## src/rtl/cpu_pkg.sv

```systemverilog
// Shared datapath constants, forwarding encodings and the ID/EX stage record.
package cpu_pkg;

    localparam int DW = 32;
    localparam int RW = 5;

    localparam logic [2:0] ALU_ADD = 3'b000;
    localparam logic [2:0] ALU_SUB = 3'b001;
    localparam logic [2:0] ALU_SLL = 3'b011;
    localparam logic [2:0] ALU_AND = 3'b100;
    localparam logic [2:0] ALU_OR  = 3'b101;
    localparam logic [2:0] ALU_XOR = 3'b111;

    typedef enum logic [1:0] {
        FWD_REG = 2'd0,
        FWD_MEM = 2'd1,
        FWD_WB  = 2'd2
    } fwd_sel_e;

    typedef struct packed {
        logic          valid;
        logic [DW-1:0] pc;
        logic [DW-1:0] rs_val;
        logic [DW-1:0] rt_val;
        logic [DW-1:0] imm;
        logic [RW-1:0] rs;
        logic [RW-1:0] rt;
        logic [RW-1:0] rd;
        logic [2:0]    alu_op;
        logic [4:0]    sa;
        logic          alusrc;
        logic          regwrite;
        logic          memread;
        logic          memwrite;
        logic          memtoreg;
    } id_ex_t;

    // r0 is hard-wired to zero, so a producer targeting it never forwards.
    function automatic logic fwd_hit(input logic regwrite, input logic [RW-1:0] rd,
                                     input logic [RW-1:0] src);
        return regwrite && (rd != {RW{1'b0}}) && (rd == src);
    endfunction

endpackage

```

## src/rtl/id_ex_stage_if.sv

```systemverilog
// Bundle of ID-side inputs, forwarding sources, hazard controls and EX-side outputs.
interface id_ex_stage_if;
    import cpu_pkg::*;

    logic          stall;
    logic          flush;
    logic          id_valid;
    logic [DW-1:0] id_pc;
    logic [DW-1:0] id_rs_val;
    logic [DW-1:0] id_rt_val;
    logic [DW-1:0] id_imm;
    logic [RW-1:0] id_rs;
    logic [RW-1:0] id_rt;
    logic [RW-1:0] id_rd;
    logic [2:0]    id_alu_op;
    logic [4:0]    id_sa;
    logic          id_alusrc;
    logic          id_regwrite;
    logic          id_memread;
    logic          id_memwrite;
    logic          id_memtoreg;
    logic          mem_regwrite;
    logic [RW-1:0] mem_rd;
    logic [DW-1:0] mem_fwd;
    logic          wb_regwrite;
    logic [RW-1:0] wb_rd;
    logic [DW-1:0] wb_data;

    logic [DW-1:0] alu_i1;
    logic [DW-1:0] alu_i2;
    logic [2:0]    alu_op;
    logic [4:0]    alu_sa;
    logic [DW-1:0] ex_store_data;
    logic          ex_valid;
    logic [RW-1:0] ex_rd;
    logic [DW-1:0] ex_pc;
    logic          ex_regwrite;
    logic          ex_memread;
    logic          ex_memwrite;
    logic          ex_memtoreg;
    logic [1:0]    ex_fwd_a;
    logic [1:0]    ex_fwd_b;

    modport master (
        output stall, flush, id_valid, id_pc, id_rs_val, id_rt_val, id_imm,
               id_rs, id_rt, id_rd, id_alu_op, id_sa, id_alusrc, id_regwrite,
               id_memread, id_memwrite, id_memtoreg, mem_regwrite, mem_rd, mem_fwd,
               wb_regwrite, wb_rd, wb_data,
        input  alu_i1, alu_i2, alu_op, alu_sa, ex_store_data, ex_valid, ex_rd, ex_pc,
               ex_regwrite, ex_memread, ex_memwrite, ex_memtoreg, ex_fwd_a, ex_fwd_b
    );

    modport slave (
        input  stall, flush, id_valid, id_pc, id_rs_val, id_rt_val, id_imm,
               id_rs, id_rt, id_rd, id_alu_op, id_sa, id_alusrc, id_regwrite,
               id_memread, id_memwrite, id_memtoreg, mem_regwrite, mem_rd, mem_fwd,
               wb_regwrite, wb_rd, wb_data,
        output alu_i1, alu_i2, alu_op, alu_sa, ex_store_data, ex_valid, ex_rd, ex_pc,
               ex_regwrite, ex_memread, ex_memwrite, ex_memtoreg, ex_fwd_a, ex_fwd_b
    );

endinterface

```

## src/rtl/id_ex_stage_fwd_mux.sv

```systemverilog
// One operand's bypass selector: EX/MEM result beats MEM/WB data beats the stored value.
module fwd_mux
    import cpu_pkg::*;
(
    input  logic [RW-1:0] src,
    input  logic [DW-1:0] stored,
    input  logic          mem_regwrite,
    input  logic [RW-1:0] mem_rd,
    input  logic [DW-1:0] mem_fwd,
    input  logic          wb_regwrite,
    input  logic [RW-1:0] wb_rd,
    input  logic [DW-1:0] wb_data,
    output logic [DW-1:0] value,
    output fwd_sel_e      sel
);

    // Priority select of the youngest in-flight producer of src.
    always_comb begin
        value = stored;
        sel   = FWD_REG;
        if (fwd_hit(mem_regwrite, mem_rd, src)) begin
            value = mem_fwd;
            sel   = FWD_MEM;
        end else if (fwd_hit(wb_regwrite, wb_rd, src)) begin
            value = wb_data;
            sel   = FWD_WB;
        end else begin
            value = stored;
            sel   = FWD_REG;
        end
    end

endmodule

```

## src/rtl/id_ex_stage.sv

```systemverilog
// ID/EX pipeline register with EX-stage operand forwarding feeding the ALU.
module id_ex_stage
    import cpu_pkg::*;
(
    input  logic         clk,
    input  logic         rst,
    id_ex_stage_if.slave bus
);

    id_ex_t        stage_r;
    id_ex_t        stage_next_s;
    logic [DW-1:0] fwd_a_val_s;
    logic [DW-1:0] fwd_b_val_s;
    fwd_sel_e      fwd_a_sel_s;
    fwd_sel_e      fwd_b_sel_s;

    fwd_mux u_fwd_a (
        .src          (stage_r.rs),
        .stored       (stage_r.rs_val),
        .mem_regwrite (bus.mem_regwrite),
        .mem_rd       (bus.mem_rd),
        .mem_fwd      (bus.mem_fwd),
        .wb_regwrite  (bus.wb_regwrite),
        .wb_rd        (bus.wb_rd),
        .wb_data      (bus.wb_data),
        .value        (fwd_a_val_s),
        .sel          (fwd_a_sel_s)
    );

    fwd_mux u_fwd_b (
        .src          (stage_r.rt),
        .stored       (stage_r.rt_val),
        .mem_regwrite (bus.mem_regwrite),
        .mem_rd       (bus.mem_rd),
        .mem_fwd      (bus.mem_fwd),
        .wb_regwrite  (bus.wb_regwrite),
        .wb_rd        (bus.wb_rd),
        .wb_data      (bus.wb_data),
        .value        (fwd_b_val_s),
        .sel          (fwd_b_sel_s)
    );

    // Next stage contents: bubble on flush; on stall keep everything but refresh the
    // operand values so a producer retiring during the stall is captured.
    always_comb begin
        stage_next_s = stage_r;
        if (bus.flush) begin
            stage_next_s = '0;
        end else if (bus.stall) begin
            stage_next_s.rs_val = fwd_a_val_s;
            stage_next_s.rt_val = fwd_b_val_s;
        end else begin
            stage_next_s.valid    = bus.id_valid;
            stage_next_s.pc       = bus.id_pc;
            stage_next_s.rs_val   = bus.id_rs_val;
            stage_next_s.rt_val   = bus.id_rt_val;
            stage_next_s.imm      = bus.id_imm;
            stage_next_s.rs       = bus.id_rs;
            stage_next_s.rt       = bus.id_rt;
            stage_next_s.rd       = bus.id_rd;
            stage_next_s.alu_op   = bus.id_alu_op;
            stage_next_s.sa       = bus.id_sa;
            stage_next_s.alusrc   = bus.id_alusrc;
            stage_next_s.regwrite = bus.id_regwrite;
            stage_next_s.memread  = bus.id_memread;
            stage_next_s.memwrite = bus.id_memwrite;
            stage_next_s.memtoreg = bus.id_memtoreg;
        end
    end

    // Stage register with synchronous reset.
    always_ff @(posedge clk) begin
        if (rst) begin
            stage_r <= '0;
        end else begin
            stage_r <= stage_next_s;
        end
    end

    assign bus.alu_i1        = fwd_a_val_s;
    assign bus.alu_i2        = stage_r.alusrc ? stage_r.imm : fwd_b_val_s;
    assign bus.alu_op        = stage_r.alu_op;
    assign bus.alu_sa        = stage_r.sa;
    assign bus.ex_store_data = fwd_b_val_s;
    assign bus.ex_valid      = stage_r.valid;
    assign bus.ex_rd         = stage_r.rd;
    assign bus.ex_pc         = stage_r.pc;
    assign bus.ex_regwrite   = stage_r.regwrite;
    assign bus.ex_memread    = stage_r.memread;
    assign bus.ex_memwrite   = stage_r.memwrite;
    assign bus.ex_memtoreg   = stage_r.memtoreg;
    assign bus.ex_fwd_a      = fwd_a_sel_s;
    assign bus.ex_fwd_b      = fwd_b_sel_s;

endmodule

```

## src/flat_wrapper.sv

```systemverilog
// flat-port wrapper written by rule: the top's interface ports become plain ports
module id_ex_stage_flat import cpu_pkg::*;
  (clk, rst, bus_stall, bus_flush, bus_id_valid, bus_id_pc, bus_id_rs_val, bus_id_rt_val, bus_id_imm, bus_id_rs, bus_id_rt, bus_id_rd, bus_id_alu_op, bus_id_sa, bus_id_alusrc, bus_id_regwrite, bus_id_memread, bus_id_memwrite, bus_id_memtoreg, bus_mem_regwrite, bus_mem_rd, bus_mem_fwd, bus_wb_regwrite, bus_wb_rd, bus_wb_data, bus_alu_i1, bus_alu_i2, bus_alu_op, bus_alu_sa, bus_ex_store_data, bus_ex_valid, bus_ex_rd, bus_ex_pc, bus_ex_regwrite, bus_ex_memread, bus_ex_memwrite, bus_ex_memtoreg, bus_ex_fwd_a, bus_ex_fwd_b);
  id_ex_stage_if bus_i ();
  input  logic clk;
  input  logic rst;
  input wire logic [$bits(bus_i.stall)-1:0] bus_stall;
  input wire logic [$bits(bus_i.flush)-1:0] bus_flush;
  input wire logic [$bits(bus_i.id_valid)-1:0] bus_id_valid;
  input wire logic [$bits(bus_i.id_pc)-1:0] bus_id_pc;
  input wire logic [$bits(bus_i.id_rs_val)-1:0] bus_id_rs_val;
  input wire logic [$bits(bus_i.id_rt_val)-1:0] bus_id_rt_val;
  input wire logic [$bits(bus_i.id_imm)-1:0] bus_id_imm;
  input wire logic [$bits(bus_i.id_rs)-1:0] bus_id_rs;
  input wire logic [$bits(bus_i.id_rt)-1:0] bus_id_rt;
  input wire logic [$bits(bus_i.id_rd)-1:0] bus_id_rd;
  input wire logic [$bits(bus_i.id_alu_op)-1:0] bus_id_alu_op;
  input wire logic [$bits(bus_i.id_sa)-1:0] bus_id_sa;
  input wire logic [$bits(bus_i.id_alusrc)-1:0] bus_id_alusrc;
  input wire logic [$bits(bus_i.id_regwrite)-1:0] bus_id_regwrite;
  input wire logic [$bits(bus_i.id_memread)-1:0] bus_id_memread;
  input wire logic [$bits(bus_i.id_memwrite)-1:0] bus_id_memwrite;
  input wire logic [$bits(bus_i.id_memtoreg)-1:0] bus_id_memtoreg;
  input wire logic [$bits(bus_i.mem_regwrite)-1:0] bus_mem_regwrite;
  input wire logic [$bits(bus_i.mem_rd)-1:0] bus_mem_rd;
  input wire logic [$bits(bus_i.mem_fwd)-1:0] bus_mem_fwd;
  input wire logic [$bits(bus_i.wb_regwrite)-1:0] bus_wb_regwrite;
  input wire logic [$bits(bus_i.wb_rd)-1:0] bus_wb_rd;
  input wire logic [$bits(bus_i.wb_data)-1:0] bus_wb_data;
  output wire logic [$bits(bus_i.alu_i1)-1:0] bus_alu_i1;
  output wire logic [$bits(bus_i.alu_i2)-1:0] bus_alu_i2;
  output wire logic [$bits(bus_i.alu_op)-1:0] bus_alu_op;
  output wire logic [$bits(bus_i.alu_sa)-1:0] bus_alu_sa;
  output wire logic [$bits(bus_i.ex_store_data)-1:0] bus_ex_store_data;
  output wire logic [$bits(bus_i.ex_valid)-1:0] bus_ex_valid;
  output wire logic [$bits(bus_i.ex_rd)-1:0] bus_ex_rd;
  output wire logic [$bits(bus_i.ex_pc)-1:0] bus_ex_pc;
  output wire logic [$bits(bus_i.ex_regwrite)-1:0] bus_ex_regwrite;
  output wire logic [$bits(bus_i.ex_memread)-1:0] bus_ex_memread;
  output wire logic [$bits(bus_i.ex_memwrite)-1:0] bus_ex_memwrite;
  output wire logic [$bits(bus_i.ex_memtoreg)-1:0] bus_ex_memtoreg;
  output wire logic [$bits(bus_i.ex_fwd_a)-1:0] bus_ex_fwd_a;
  output wire logic [$bits(bus_i.ex_fwd_b)-1:0] bus_ex_fwd_b;
  assign bus_i.stall = bus_stall;
  assign bus_i.flush = bus_flush;
  assign bus_i.id_valid = bus_id_valid;
  assign bus_i.id_pc = bus_id_pc;
  assign bus_i.id_rs_val = bus_id_rs_val;
  assign bus_i.id_rt_val = bus_id_rt_val;
  assign bus_i.id_imm = bus_id_imm;
  assign bus_i.id_rs = bus_id_rs;
  assign bus_i.id_rt = bus_id_rt;
  assign bus_i.id_rd = bus_id_rd;
  assign bus_i.id_alu_op = bus_id_alu_op;
  assign bus_i.id_sa = bus_id_sa;
  assign bus_i.id_alusrc = bus_id_alusrc;
  assign bus_i.id_regwrite = bus_id_regwrite;
  assign bus_i.id_memread = bus_id_memread;
  assign bus_i.id_memwrite = bus_id_memwrite;
  assign bus_i.id_memtoreg = bus_id_memtoreg;
  assign bus_i.mem_regwrite = bus_mem_regwrite;
  assign bus_i.mem_rd = bus_mem_rd;
  assign bus_i.mem_fwd = bus_mem_fwd;
  assign bus_i.wb_regwrite = bus_wb_regwrite;
  assign bus_i.wb_rd = bus_wb_rd;
  assign bus_i.wb_data = bus_wb_data;
  assign bus_alu_i1 = bus_i.alu_i1;
  assign bus_alu_i2 = bus_i.alu_i2;
  assign bus_alu_op = bus_i.alu_op;
  assign bus_alu_sa = bus_i.alu_sa;
  assign bus_ex_store_data = bus_i.ex_store_data;
  assign bus_ex_valid = bus_i.ex_valid;
  assign bus_ex_rd = bus_i.ex_rd;
  assign bus_ex_pc = bus_i.ex_pc;
  assign bus_ex_regwrite = bus_i.ex_regwrite;
  assign bus_ex_memread = bus_i.ex_memread;
  assign bus_ex_memwrite = bus_i.ex_memwrite;
  assign bus_ex_memtoreg = bus_i.ex_memtoreg;
  assign bus_ex_fwd_a = bus_i.ex_fwd_a;
  assign bus_ex_fwd_b = bus_i.ex_fwd_b;
  id_ex_stage u_core (.clk(clk), .rst(rst), .bus(bus_i));
endmodule
```

## config.mk

```make
export PLATFORM = ihp-sg13g2
export DESIGN_NAME = id_ex_stage_flat
export DESIGN_NICKNAME = d
export VERILOG_FILES = /design/src/rtl/cpu_pkg.sv /design/src/rtl/id_ex_stage_if.sv /design/src/rtl/id_ex_stage_fwd_mux.sv /design/src/rtl/id_ex_stage.sv /design/src/flat_wrapper.sv
export SDC_FILE = /design/constraint.sdc
export NUM_CORES = 1
export LEC_CHECK = 0
export ABC_AREA = 1
export BUFFER_PORTS_ARGS = -buffer_cell sg13g2_buf_2
export CAP_MARGIN = 30
export CORE_ASPECT_RATIO = 0.9
export CORE_UTILIZATION = 47
export DETAILED_ROUTE_END_ITERATION = 16
export MAX_ROUTING_LAYER = Metal4
export PLACE_DENSITY = 0.79
export SETUP_SLACK_MARGIN = 0.3
export SYNTH_ARGS = -nofsm -noshare
export SYNTH_HDL_FRONTEND = slang
export SYNTH_SLANG_ARGS = --single-unit
```

## constraint.sdc

```tcl
create_clock -name clk -period 1.3 [get_ports clk]
set_clock_uncertainty 0.2 [all_clocks]
set_input_delay 0.13 -clock clk [delete_from_list [all_inputs] [get_ports clk]]
set_output_delay 0.13 -clock clk [all_outputs]
set_load 0.005 [all_outputs]
```

## ihp-sg13g2_excerpts/config.mk

```make
# Some lines of ihp-sg13g2/config.mk
# The design's config.mk overrides what is set with ?=.
export DONT_USE_CELLS += \
sg13g2_lgcp_1 \
sg13g2_sighold \
sg13g2_slgcp_1 \
sg13g2_dfrbp_2
export IO_PLACER_V ?= Metal2
export IO_PLACER_H ?= Metal3
export MIN_ROUTING_LAYER    ?= Metal2
export MAX_ROUTING_LAYER    ?= Metal5
```

## ihp-sg13g2_excerpts/tech.lef

```lef
# Some lines of ihp-sg13g2/lef/sg13g2_tech.lef
LAYER Metal1
  TYPE ROUTING ;
  DIRECTION HORIZONTAL ;
  PITCH 0.42 ;
  WIDTH 0.16 ;
END Metal1
LAYER Metal2
  TYPE ROUTING ;
  DIRECTION VERTICAL ;
  PITCH 0.48 ;
  WIDTH 0.20 ;
END Metal2
LAYER Metal3
  TYPE ROUTING ;
  DIRECTION HORIZONTAL ;
  PITCH 0.42 ;
  WIDTH 0.20 ;
END Metal3
LAYER Metal4
  TYPE ROUTING ;
  DIRECTION VERTICAL ;
  PITCH 0.48 ;
  WIDTH 0.20 ;
END Metal4
LAYER Metal5
  TYPE ROUTING ;
  DIRECTION HORIZONTAL ;
  PITCH 0.42 ;
  WIDTH 0.20 ;
END Metal5
# Some lines of ihp-sg13g2/lef/sg13g2_stdcell.lef
SITE CoreSite
  CLASS CORE ;
  SIZE 0.48 BY 3.78 ;
END CoreSite
```

## ihp-sg13g2_excerpts/setRC.tcl

```tcl
# Some lines of ihp-sg13g2/setRC.tcl
# Resistance in kohm and capacitance in pF, per um of wire. Final timing uses extracted values instead.
set_layer_rc -layer Metal2 -resistance 2.53519E-03 -capacitance 1.69121E-04
set_layer_rc -layer Metal3 -resistance 1.54329E-03 -capacitance 1.82832E-04
set_layer_rc -layer Metal4 -resistance 6.31424E-04 -capacitance 1.66454E-04
set_layer_rc -layer Metal5 -resistance 6.84051E-04 -capacitance 8.57431E-05
set_wire_rc -signal -resistance 2.07259E-03 -capacitance 1.73072E-04
set_wire_rc -clock -resistance 2.48603E-03 -capacitance 1.44812E-04
```

## ihp-sg13g2_excerpts/cells.lib

```liberty
/* Excerpt of the cell library that the flow read, with its values unchanged. It holds, for a
   selection of cell families, the type with the most instances after synthesis of the first run. It
   also covers part of the worst setup path after synthesis of the first run. Some of that path's
   arcs have their delay table, in full. Of an arc's conditions, only those that set its delay on
   the path are kept. Other cells, attributes and tables are omitted. */
/* ihp-sg13g2/lib/sg13g2_stdcell_typ_1p20V_25C.lib */
library (sg13g2_stdcell_typ_1p20V_25C) {
  delay_model : table_lookup;
  capacitive_load_unit (1,pf);
  leakage_power_unit : "1pW";
  time_unit : "1ns";
  voltage_unit : "1V";
  input_threshold_pct_fall : 50;
  input_threshold_pct_rise : 50;
  nom_temperature : 25;
  nom_voltage : 1.2;
  output_threshold_pct_fall : 50;
  output_threshold_pct_rise : 50;
  slew_lower_threshold_pct_fall : 20;
  slew_lower_threshold_pct_rise : 20;
  slew_upper_threshold_pct_fall : 80;
  slew_upper_threshold_pct_rise : 80;
  operating_conditions (sg13g2_stdcell_typ_1p20V_25C) {
    process : 1;
    temperature : 25;
    voltage : 1.2;
  }
  lu_table_template (TIMING_DELAY_7x7ds1) {
    variable_1 : input_net_transition;
    variable_2 : total_output_net_capacitance;
  }
  cell (sg13g2_a21oi_2) {
    area : 14.5152;
    pin (Y) {
      direction : "output";
      function : "!((A1*A2)+B1)";
      max_capacitance : 0.6;
      timing () {
        related_pin : "A1";
        timing_sense : negative_unate;
        timing_type : combinational;
        cell_fall (TIMING_DELAY_7x7ds1) {
          index_1 ("0.0186, 0.0966, 0.174, 0.3294, 0.6408, 1.263, 2.5074");
          index_2 ("0.001, 0.0468, 0.078, 0.1296, 0.216, 0.36, 0.6");
          values ( \
            "0.0360945, 0.133629, 0.197825, 0.303535, 0.480483, 0.774502, 1.26474", \
            "0.0637239, 0.17566, 0.240317, 0.346135, 0.522742, 0.817585, 1.30751", \
            "0.0806653, 0.212489, 0.280869, 0.38807, 0.564745, 0.85905, 1.34941", \
            "0.103948, 0.270867, 0.350547, 0.467041, 0.647822, 0.942339, 1.43191", \
            "0.136403, 0.357858, 0.45845, 0.598073, 0.801582, 1.10925, 1.60085", \
            "0.179835, 0.48178, 0.614215, 0.795996, 1.04603, 1.40259, 1.93011", \
            "0.237309, 0.647697, 0.831107, 1.07427, 1.40553, 1.85557, 2.48591" \
          );
        }
      }
    }
    pin (A1) {
      direction : "input";
      capacitance : 0.00581304;
    }
    pin (A2) {
      direction : "input";
      capacitance : 0.00608028;
    }
    pin (B1) {
      direction : "input";
      capacitance : 0.00564011;
    }
  }
  cell (sg13g2_buf_8) {
    area : 23.5872;
    pin (X) {
      direction : "output";
      function : "A";
      max_capacitance : 2.4;
      timing () {
        related_pin : "A";
        timing_sense : positive_unate;
        timing_type : combinational;
        cell_fall (TIMING_DELAY_7x7ds1) {
          index_1 ("0.0186, 0.0966, 0.174, 0.3294, 0.6408, 1.263, 2.5074");
          index_2 ("0.001, 0.1872, 0.312, 0.5184, 0.864, 1.44, 2.4");
          values ( \
            "0.0630408, 0.128584, 0.164302, 0.222447, 0.319423, 0.480942, 0.749679", \
            "0.100198, 0.166951, 0.202729, 0.260967, 0.357986, 0.519298, 0.787991", \
            "0.124937, 0.193854, 0.229647, 0.287936, 0.384826, 0.546217, 0.814808", \
            "0.160674, 0.234479, 0.270332, 0.328381, 0.425315, 0.58644, 0.855168", \
            "0.209615, 0.292884, 0.329405, 0.386781, 0.483137, 0.643491, 0.912004", \
            "0.270826, 0.368124, 0.405768, 0.465241, 0.5607, 0.720198, 0.98756", \
            "0.347584, 0.465706, 0.509064, 0.569767, 0.666411, 0.82741, 1.09411" \
          );
        }
      }
    }
    pin (A) {
      direction : "input";
      capacitance : 0.00856578;
    }
  }
  cell (sg13g2_dfrbpq_1) {
    area : 48.9888;
    cell_leakage_power : 510.516;
    pin (Q) {
      direction : "output";
      function : "IQ";
      max_capacitance : 0.3;
    }
    pin (CLK) {
      direction : "input";
      capacitance : 0.00276968;
    }
    pin (D) {
      direction : "input";
      capacitance : 0.00141962;
    }
    pin (RESET_B) {
      direction : "input";
      capacitance : 0.00508666;
    }
    ff (IQ,IQN) {
      clear : "RESET_B'";
      clocked_on : "CLK";
      next_state : "D";
    }
  }
  cell (sg13g2_inv_1) {
    area : 5.4432;
    cell_leakage_power : 63.0032;
    pin (Y) {
      direction : "output";
      function : "!(A)";
      max_capacitance : 0.3;
    }
    pin (A) {
      direction : "input";
      capacitance : 0.00286745;
    }
  }
  cell (sg13g2_o21ai_1) {
    area : 9.072;
    cell_leakage_power : 126.64;
    pin (Y) {
      direction : "output";
      function : "!((A1+A2)*B1)";
      max_capacitance : 0.3;
    }
    pin (A1) {
      direction : "input";
      capacitance : 0.00337155;
    }
    pin (A2) {
      direction : "input";
      capacitance : 0.0033406;
    }
    pin (B1) {
      direction : "input";
      capacitance : 0.00320963;
    }
  }
  cell (sg13g2_xor2_1) {
    area : 14.5152;
    pin (X) {
      direction : "output";
      function : "(A^B)";
      max_capacitance : 0.3;
      timing () {
        related_pin : "A";
        timing_sense : positive_unate;
        timing_type : combinational;
        when : "!B";
        cell_fall (TIMING_DELAY_7x7ds1) {
          index_1 ("0.0186, 0.0966, 0.174, 0.3294, 0.6408, 1.263, 2.5074");
          index_2 ("0.001, 0.0234, 0.039, 0.0648, 0.108, 0.18, 0.3");
          values ( \
            "0.0876569, 0.14919, 0.184604, 0.242274, 0.338195, 0.498148, 0.764441", \
            "0.116582, 0.179129, 0.214719, 0.272396, 0.368409, 0.528318, 0.794548", \
            "0.136023, 0.200303, 0.236138, 0.293985, 0.390034, 0.549977, 0.81617", \
            "0.163493, 0.231387, 0.267732, 0.325972, 0.422253, 0.582286, 0.848592", \
            "0.200369, 0.275194, 0.312101, 0.370525, 0.467085, 0.627113, 0.893646", \
            "0.24492, 0.331652, 0.371307, 0.431074, 0.527331, 0.686868, 0.953072", \
            "0.297372, 0.403567, 0.447461, 0.510673, 0.610219, 0.771022, 1.03849" \
          );
        }
      }
    }
    pin (A) {
      direction : "input";
      capacitance : 0.00574527;
    }
    pin (B) {
      direction : "input";
      capacitance : 0.00513561;
    }
  }
}
```

# Use of the excerpt's cells after synthesis of the first run
# synth_cell_usage
lib_cell,count,area_um2
inv_1,192,1045.1
dfrbpq_1,157,7691.2
o21ai_1,157,1424.3
a21oi_2,59,856.4
buf_8,8,188.7
xor2_1,6,87.1
types not in the excerpt (13),656,5637.3
all cells,1235,16930.2

# Worst setup path after synthesis of the first run, arc by arc
# Ideal clock, no wire load.
# synth_path_start
kind,flip-flop to output port
launch_clock_arrival_ns,0.0000
# synth_path_arcs
lib_cell,pins,edges,input_transition_ns,output_load_pF,arc_delay_ns,out_arrival_ns
dfrbpq_1,CLK -> Q,rise -> fall,0.0000,0.0145,0.1784,0.1784
xor2_1,A -> X,fall -> fall,0.0533,0.0031,0.1063,0.2847
nor2_1,A -> Y,fall -> rise,0.0445,0.0027,0.0601,0.3448
nor2b_2,B_N -> Y,rise -> rise,0.0462,0.0087,0.1148,0.4596
buf_8,A -> X,rise -> rise,0.0635,0.0195,0.0849,0.5445
nand2_2,A -> Y,rise -> fall,0.0254,0.0338,0.1030,0.6475
buf_8,A -> X,fall -> fall,0.1132,0.0550,0.1250,0.7725
nand2_2,A -> Y,fall -> rise,0.0388,0.0029,0.0283,0.8008
nand3_1,A -> Y,rise -> fall,0.0210,0.0055,0.0722,0.8729
nand2_2,A -> Y,fall -> rise,0.0727,0.0144,0.0576,0.9306
a21oi_2,A1 -> Y,rise -> fall,0.0488,0.0050,0.0558,0.9864
# synth_capture
arrival_ns,0.9864
required_ns,0.9700
setup_slack_ns,-0.0164

==> impl_summary.txt, run 1 <==
----------------------------------------------------
[Setup path]
  Total buffers and inverters traversed by the critical path ... 7
  Worst r2r path cells ... 18
  Critical Path Start Type ... register
  List of cells traversed by the critical path ... xnor2_1, nand3_1, nor2b_2, buf_8, buf_1, nand2_2, buf_8, buf_4, buf_1, nand2_2, nand3_1, nand2_2, inv_2, buf_2
  Slowest cell on the critical path ... sg13g2_dfrbpq_2
  Critical Path End Type ... output port
  Max stage delay on crit path ... 0.21 ns
  Crit path max-delay family ... simple AND/OR/NAND/NOR gates
  CP most frequent cell ... sg13g2_nand2_2
  Worst Setup Path Type ... register to output port
  WP data required ... around 0.97 ns
  Critical path depth in cells ... 14
  Worst path arrival time ... around 1.8 ns
  Worst reg-to-reg setup slack ... -0.79 ns
  Largest driver fanout on the critical path ... 7

[Die]
  Overall die area ... a little over 50000 um2
  Row count ... between 40 and 50
  Die height ... around 220 um
  I/O pin count ... 387
  Tapcell count ... 0
  Area of the placeable core ... approximately 35000 um2
  Initial core utilization ... ~48%
  Die W ... around 240 um

[Power]
  Net Switching ... between 2 and 3 mW
  Maximum vdd drop ... about 34 mV
  Switching portion of total power ... ~20%
  Power share of the sequential group ... between 40% and 50%
  Areal power density over the cells ... approximately 480 nW/um2
  Leakage Power ... around 700 nW
  Internal ... 11.6 mW
  Relative contribution of combinational cells to total power ... between 10% and 20%
  Proportion of power drawn by the clock network ... 37.4%

[GRT]
  Metal3 track demand over resource ... ~23%
  Pin count of the biggest net entering global routing ... 17
  Layer with the highest usage after global routing ... Metal2
  GRT Total Usage ... between 20 and 25%
  Metal2 demand-to-capacity share in global routing ... approximately 41%
  Global-route wire length before repair ... just over 90 mm
  Residual overflow from global routing ... 0
  Antenna violations before repair ... 0
  Number of global-route vias before repair ... approximately 12000
  Global Route Metal4 Usage ... roughly 3.5%

[Hold path]
  Hold Path Stages ... 5
  Worst hold-check path type ... primary input to register

[Logic synthesis]
  Count of different cell masters after synthesis ... 19
  Cell area after synthesis ... roughly 17000 um2
  Synthesis Warnings ... 1
  Fraction of the yosys area taken by sequential cells ... 45.4%
  Leading register cell type out of synthesis ... sg13g2_dfrbpq_1
  Gate count after technology mapping ... ~1200
  Synth Register Bits ... 157
  Avg Cell Area, Syn ... between 10 and 15 um2

[Timing]
  Final clock period utilization by the worst path ... 164%
  Least-Margin Pin Slew ... about 0.25 ns
  Pins Over Slew Limit ... 0
  Max-fanout violation count ... 1
  Post-layout minimum cycle time ... ~2.1 ns
  Final setup fails ... 164
  Worst path setup slack after routing ... -0.837 ns
  Maximum operating frequency ... between 0.4 and 0.5 GHz
  RSZ-0062 raised after global routing ... yes
  Worst slew margin ... between 90 and 100%
  Worst slack on hold paths ... -0.101 ns
  Setup TNS ... -99.15 ns
  Final Hold Fails ... 34

[Clock network]
  Clock insertion delay at the later pin of the skew report ... between 0.3 and 0.4 ns
  Total clock buffers created by CTS ... slightly below 50
  Number of sinks handled by clock tree synthesis ... about 160
  Clock Pin Slew Worst Setup and Hold Paths ... ~0.03 ns
  CTS Root Buffer Type ... sg13g2_buf_8
  Clock tree buffer depth ... 3
  CTS H-tree lvls ... 5
  CTS tree ... built

[Drt]
  Number of detailed-routing iterations run before antenna repair ... 5
  Post-detailed-route via-to-cell ratio ... ~5.9
  Total Wirelength ... 70.3 mm
  Wire per inst ... 30.9 um
  Number of DRC violations after detailed-routing iteration 0 ... between 1000 and 1500
  Routed via count ... roughly 13000
  Drc violations ... 0
  Antenna violation net count after detailed routing ... 0

[Place]
  Cell count after placement ... roughly 1900
  DPL Wire Length ... a little over 40 mm
  GP Congestion ... 0.764
  Post-place setup slack ... -0.573 ns
  Port buffer count ... between 300 and 400

[Final layout]
  Fin util ... between 80% and 90%
  Non-filler instance count after layout ... 2275
  Final net count ... roughly 2500
  Most common cell after layout, fill and taps aside ... sg13g2_buf_2
  ANT cells ... 0
  Filler cell count ... ~1100
  Most frequent cells in the layout ... sg13g2_buf_2, sg13g2_buf_1, sg13g2_dlygate4sd3_1, sg13g2_o21ai_1, sg13g2_tiehi
  Fraction of final layout cells with drive strength greater than 1 ... between 40% and 50%
  P&R area growth vs syn ... 79.0%

[Status]
  Run status ... finished with violations
  Violations in the final reports ... negative hold slack, max-fanout violations, negative setup slack

[Flow run]
  Number of maximum-capacitance violations ... 0

----------------------------------------------------
## what timing repair did
action | 4_1_cts | 5_1_grt
resized for setup | 121 | 183
endpoints found under the setup margin | 195 | 258
hold buffers | 165 | 6
hold endpoints to repair | 157 | 54
pin swaps | 12 | 37
setup buffers | 105 | 79
## state kept, by name (all words and copies together) (netlist names)
register and flops:
u_core.bus.ex_memtoreg 1, u_core.bus.ex_pc 32, u_core.bus.ex_rd 5, u_core.bus.ex_memwrite 1, u_core.bus.ex_regwrite 1, u_core.stage_r 107, u_core.bus.alu_op 3, u_core.bus.ex_memread 1
u_core.bus.ex_valid 1, u_core.bus.alu_sa 5
## per-stage QoR
step	area, um2	hold slack (ns)	total power [mW]
global placement	22900	0.0980	8.33
CTS	28700	-0.162	14.2
global route	30300	-0.115	15.0
floorplan	18400	0.0295	7.57
detailed placement	22900	0.0983	8.37
finish	30300	-0.101	14.6
## power groups by stage
stage	sequential, mW	combinational [mW]	clock, mW
after floorplan	6.89	0.683	0
after global routing	6.90	2.41	5.71
after global placement	6.90	1.43	0
after CTS	6.86	1.91	5.41
after detailed placement	6.91	1.46	0
final	6.89	2.27	5.47
## kinds of logic after synthesis
family                    share of synthesized area, %
and+or+nand+nor                                   18.9
AOI/OAI and AO/OA                                 20.5
buffers and inverters                             13.4
DFF                                               45.4
xor gates and xnor gates                          1.71
other                                           0.0429
## cell usage after synthesis (4+ instances only)
library cell	n	share of area (%)
sg13g2_a21oi_2	59	5.1
sg13g2_o21ai_1	157	8.4
sg13g2_nand2_1	140	6.0
sg13g2_nand2_2	60	3.9
sg13g2_nor3_1	4	0.21
sg13g2_xor2_1	6	0.51
sg13g2_nand3_1	130	7.0
sg13g2_a21oi_1	132	7.1
sg13g2_xnor2_1	14	1.2
sg13g2_inv_1	192	6.2
sg13g2_buf_8	8	1.1
sg13g2_dfrbpq_1	157	45
sg13g2_buf_1	104	4.5
sg13g2_nor2_1	39	1.7
sg13g2_buf_2	27	1.4
## worst reg2reg max path, stage delays in order, from the launching register on
cell and delay, ns:
sg13g2_dfrbpq_2 0.20, sg13g2_xnor2_1 0.12, sg13g2_nand3_1 0.12, sg13g2_nor2b_2 0.16, sg13g2_buf_1 0.11, sg13g2_buf_2 0.08
sg13g2_buf_8 0.08, sg13g2_buf_8 0.07, sg13g2_nand3_1 0.07, sg13g2_nand3_1 0.06, sg13g2_nand2_2 0.10, sg13g2_buf_1 0.10
sg13g2_buf_1 0.07, sg13g2_buf_1 0.06, sg13g2_buf_1 0.08, sg13g2_buf_1 0.08, sg13g2_buf_1 0.07, sg13g2_buf_1 0.07
sg13g2_a21oi_2 0.06
## per-layer routing
layer   up-vias  routed length [um]
Metal1     5966                   -
Metal2     6250               34300
Metal3     1094               26600
Metal4        0                9360
Metal5        -                   0
## cell type report
type	count	area [um2]	area share [%]
repair buffers	969	11200	37.1
flip-flops and latches	157	7780	25.7
multi-input cells	743	7410	24.4
clock buffers	52	1530	5.03
inverters	194	1190	3.93
tie cells	157	1140	3.76
clock inverters	3	16.3	0.0539
## worst paths after layout
kind,from,endpoint
max,u_core.stage_r[23],bus_alu_i1[7]
min,bus_mem_fwd[16],u_core.stage_r[108]
max reg2reg,u_core.stage_r[18],u_core.stage_r[87]
min reg2reg,u_core.stage_r[43],u_core.stage_r[43]
(Power assumes the default switching activity.)
==> inputs of run 2 (changes only) <==
Settings changed: BUFFER_PORTS_ARGS -buffer_cell sg13g2_buf_2 to -buffer_cell sg13g2_buf_4, GPL_ROUTABILITY_DRIVEN set to 1.
==> run 2 against run 1 <==
- the run still ends with negative hold slack, max-fanout violations, negative setup slack unresolved
- register-to-register slack got worse by 0.03 ns
- sequential share of layout area decreased by 2.0 points
- wire length increased by 19%
- sequential power about the same
- critical path depth increased by 5
- non-clock buffer count increased by 8
- clock-buffer cell count decreased by 1
- critical endpoint is now u_core.stage_r[84]
- largest cell class unchanged
- highest routed layer unchanged
==> impl_summary.txt, run 2 (synthesized netlist as in run 1, its figures left out) <==
----------------------------------------------------
[Place]
  Port buffer count ... just under 400
  Total cell area at the placement stage ... between 20000 and 30000 um2
  GP Congestion ... between 0.7 and 0.8
  DPL Wire Length ... between 40 and 50 mm

[Die]
  Die W ... approximately 240 um
  Row count ... 47
  Overall die area ... ~51000 um2
  Die height ... roughly 220 um
  Initial core utilization ... a little under half
  Area of the placeable core ... 35500 um2
  Tapcell count ... 0
  I/O pin count ... just under 400

[Final layout]
  Register with the most flip-flops ... u_core.stage_r
  Most common cell after layout, fill and taps aside ... sg13g2_buf_4
  Filler cell count ... between 700 and 800
  ANT cells ... 0
  Number of flip-flops under the largest register name ... 107
  Final net count ... between 2000 and 3000
  Most frequent cells in the layout ... sg13g2_buf_4, sg13g2_buf_1, sg13g2_nand2_2, sg13g2_dlygate4sd3_1
  Final design area excluding fillers ... between 30000 and 40000 um2
  Fraction of final layout cells with drive strength greater than 1 ... 43.0%
  P&R area growth vs syn ... 94.8%

[Timing]
  Max-fanout violation count ... 1
  RSZ-0062 raised after global routing ... yes
  Pins Over Slew Limit ... 0
  Least-Margin Pin Slew ... about 0.26 ns
  Worst path setup slack after routing ... -0.822 ns
  Final Hold Fails ... 10
  Worst slack on hold paths ... -0.103 ns
  Setup TNS ... -94.75 ns
  Maximum operating frequency ... about 0.47 GHz
  Final clock period utilization by the worst path ... 163%
  Worst slew margin ... 89.7%
  Post-layout minimum cycle time ... about 2.1 ns
  Final setup fails ... 164

[Setup path]
  Worst path arrival time ... approximately 2.2 ns
  Worst r2r path cells ... 19
  Crit path max-delay family ... buffers and inverters
  Worst r2r dst ... u_core.stage_r[84]
  CP most frequent cell ... sg13g2_buf_1
  Largest driver fanout on the critical path ... 6
  Total buffers and inverters traversed by the critical path ... 11
  Worst reg-to-reg setup slack ... -0.82 ns
  Critical path depth in cells ... 19
  List of cells traversed by the critical path ... xor2_1, nor2_1, nor2b_2, buf_8, nand2_2, buf_8, buf_1, buf_1, nand2_2, nand3_1, nand2_2, buf_2, buf_1, buf_1, buf_1, buf_1, buf_1, buf_2, a21oi_2
  Critical Path Source ... u_core.stage_r[22]
  Destination of the critical timing path ... u_core.stage_r[84]
  Worst Setup Path Type ... register to register
  Critical Path End Type ... register
  Max stage delay on crit path ... 0.19 ns
  WP data required ... between 1 and 1.5 ns
  Critical Path Start Type ... register
  Launch instance of the worst register-to-register path ... u_core.stage_r[22]
  Slowest cell on the critical path ... sg13g2_dfrbpq_2

[Drt]
  Drc violations ... 0
  Antenna violation net count after detailed routing ... 0
  Total Wirelength ... 83.9 mm
  Wire per inst ... roughly 37 um
  Number of detailed-routing iterations run before antenna repair ... 5
  Post-detailed-route via-to-cell ratio ... around 6.4
  Number of DRC violations after detailed-routing iteration 0 ... 1678
  Routed via count ... 14500

[Clock network]
  CTS H-tree lvls ... 5
  Clock tree buffer depth ... 3
  Clock Pin Slew Worst Setup and Hold Paths ... about 0.030 ns
  Total clock buffers created by CTS ... between 40 and 50
  Clock insertion delay at the later pin of the skew report ... approximately 0.37 ns
  CTS tree ... built
  CTS Root Buffer Type ... sg13g2_buf_8
  Number of sinks handled by clock tree synthesis ... roughly 160
  Count of hold-fix buffers inserted at cts ... between 150 and 200

[Status]
  Run status ... finished with violations
  Violations in the final reports ... negative hold slack, max-fanout violations, negative setup slack

[GRT]
  Pin count of the biggest net entering global routing ... 17
  Global-route wire length before repair ... 97.7 mm
  Antenna violations before repair ... 0
  Number of global-route vias before repair ... 12500
  GRT Total Usage ... 23.8%
  Residual overflow from global routing ... 0

[Power]
  Leakage Power ... approximately 640 nW
  Maximum vdd drop ... between 20 and 25 mV
  Areal power density over the cells ... between 400 and 500 nW/um2

[Flow run]
  Number of maximum-capacitance violations ... 0

[Hold path]
  Worst hold-check path type ... primary input to register

----------------------------------------------------
-- run 2: cell count changes in the layout (fill, tap and decap cells not counted), moves of 8 or more --
cell | before | now
sg13g2_dfrbpq_1 | 107 | 97
sg13g2_nand2_2 | 128 | 164
sg13g2_dlygate4sd3_1 | 168 | 160
sg13g2_buf_8 | 111 | 150
sg13g2_inv_2 | 48 | 59
sg13g2_inv_1 | 146 | 134
sg13g2_nand2_1 | 72 | 36
sg13g2_buf_2 | 440 | 78
sg13g2_buf_1 | 260 | 270
sg13g2_dfrbpq_2 | 50 | 60
sg13g2_buf_4 | 11 | 333
-- run 2: where the power goes --
part           switching, mW  internal, mW
clock                   1.90          3.68
combinational           1.27          1.46
sequential             0.101          6.81
total                   3.27          11.9
-- run 2: worst min-delay path by stage --
stage                         start                   end  slack (ns)  depth (start not counted)
finish              bus_mem_fwd[30]   u_core.stage_r[122]       -0.10                          5
global route        bus_mem_fwd[30]   u_core.stage_r[122]       -0.12                          5
CTS                 bus_mem_fwd[30]   u_core.stage_r[122]       -0.16                          5
detailed placement     bus_id_sa[0]  u_core.bus.alu_sa[0]         0.1                          3
global placement      bus_id_pc[27]  u_core.bus.ex_pc[27]         0.1                          3
floorplan            bus_id_imm[22]    u_core.stage_r[50]        0.03                          2
-- run 2: per-stage QoR --
step           total power, mW  utilization [%]  setup WS [ns]  hold slack (ns)  cells
2_1_floorplan             7.57                -      0.0000179           0.0295   1391
3_3_place_gp              8.62             70.6         -0.314           0.0979   1874
3_5_place_dp              8.66             70.6         -0.489           0.0986   1877
4_1_cts                   14.5             88.0         -0.649           -0.157   2204
5_1_grt                   15.5             93.0         -0.923           -0.122   2282
6_report                  15.2             93.0         -0.822           -0.103   2282
-- run 2: worst reg2reg max path: stages, from the launching register on --
cell             delay (ns)
sg13g2_dfrbpq_2        0.19
sg13g2_xor2_1          0.10
sg13g2_nor2_1          0.09
sg13g2_nor2b_2         0.14
sg13g2_buf_8           0.10
sg13g2_nand2_2         0.07
sg13g2_buf_8           0.11
sg13g2_buf_1           0.07
sg13g2_buf_1           0.07
sg13g2_nand2_2         0.04
sg13g2_nand3_1         0.11
sg13g2_nand2_2         0.09
sg13g2_buf_2           0.09
sg13g2_buf_1           0.06
sg13g2_buf_1           0.08
sg13g2_buf_1           0.09
sg13g2_buf_1           0.07
sg13g2_buf_1           0.08
sg13g2_buf_2           0.09
sg13g2_a21oi_2         0.05
-- run 2: repair_timing --
item                       in CTS  in global routing
hold endpoints to repair      157                 28
setup buffers                 110                 78
gates resized for setup       194                222
pin swaps                      24                 54
setup endpoints to repair     213                307
-- run 2: metal layers --
metal   vias up  GRT usage (%)  wire length (um)
Metal1     5996              -                 -
Metal2     6946           45.0             38700
Metal3     1593           23.8             31500
Metal4        0           2.55             13700
Metal5        -              -                 0
-- run 2: final cells by class --
class | instances | area [um2] | area share, %
repair buffers | 977 | 13700 | 41.7
tie cells | 157 | 1140 | 3.45
clock buffers | 51 | 1520 | 4.60
multi-input cells | 743 | 7550 | 22.9
inverters | 194 | 1220 | 3.69
flip-flops and latches | 157 | 7800 | 23.6
clock inverters | 3 | 16.3 | 0.0495
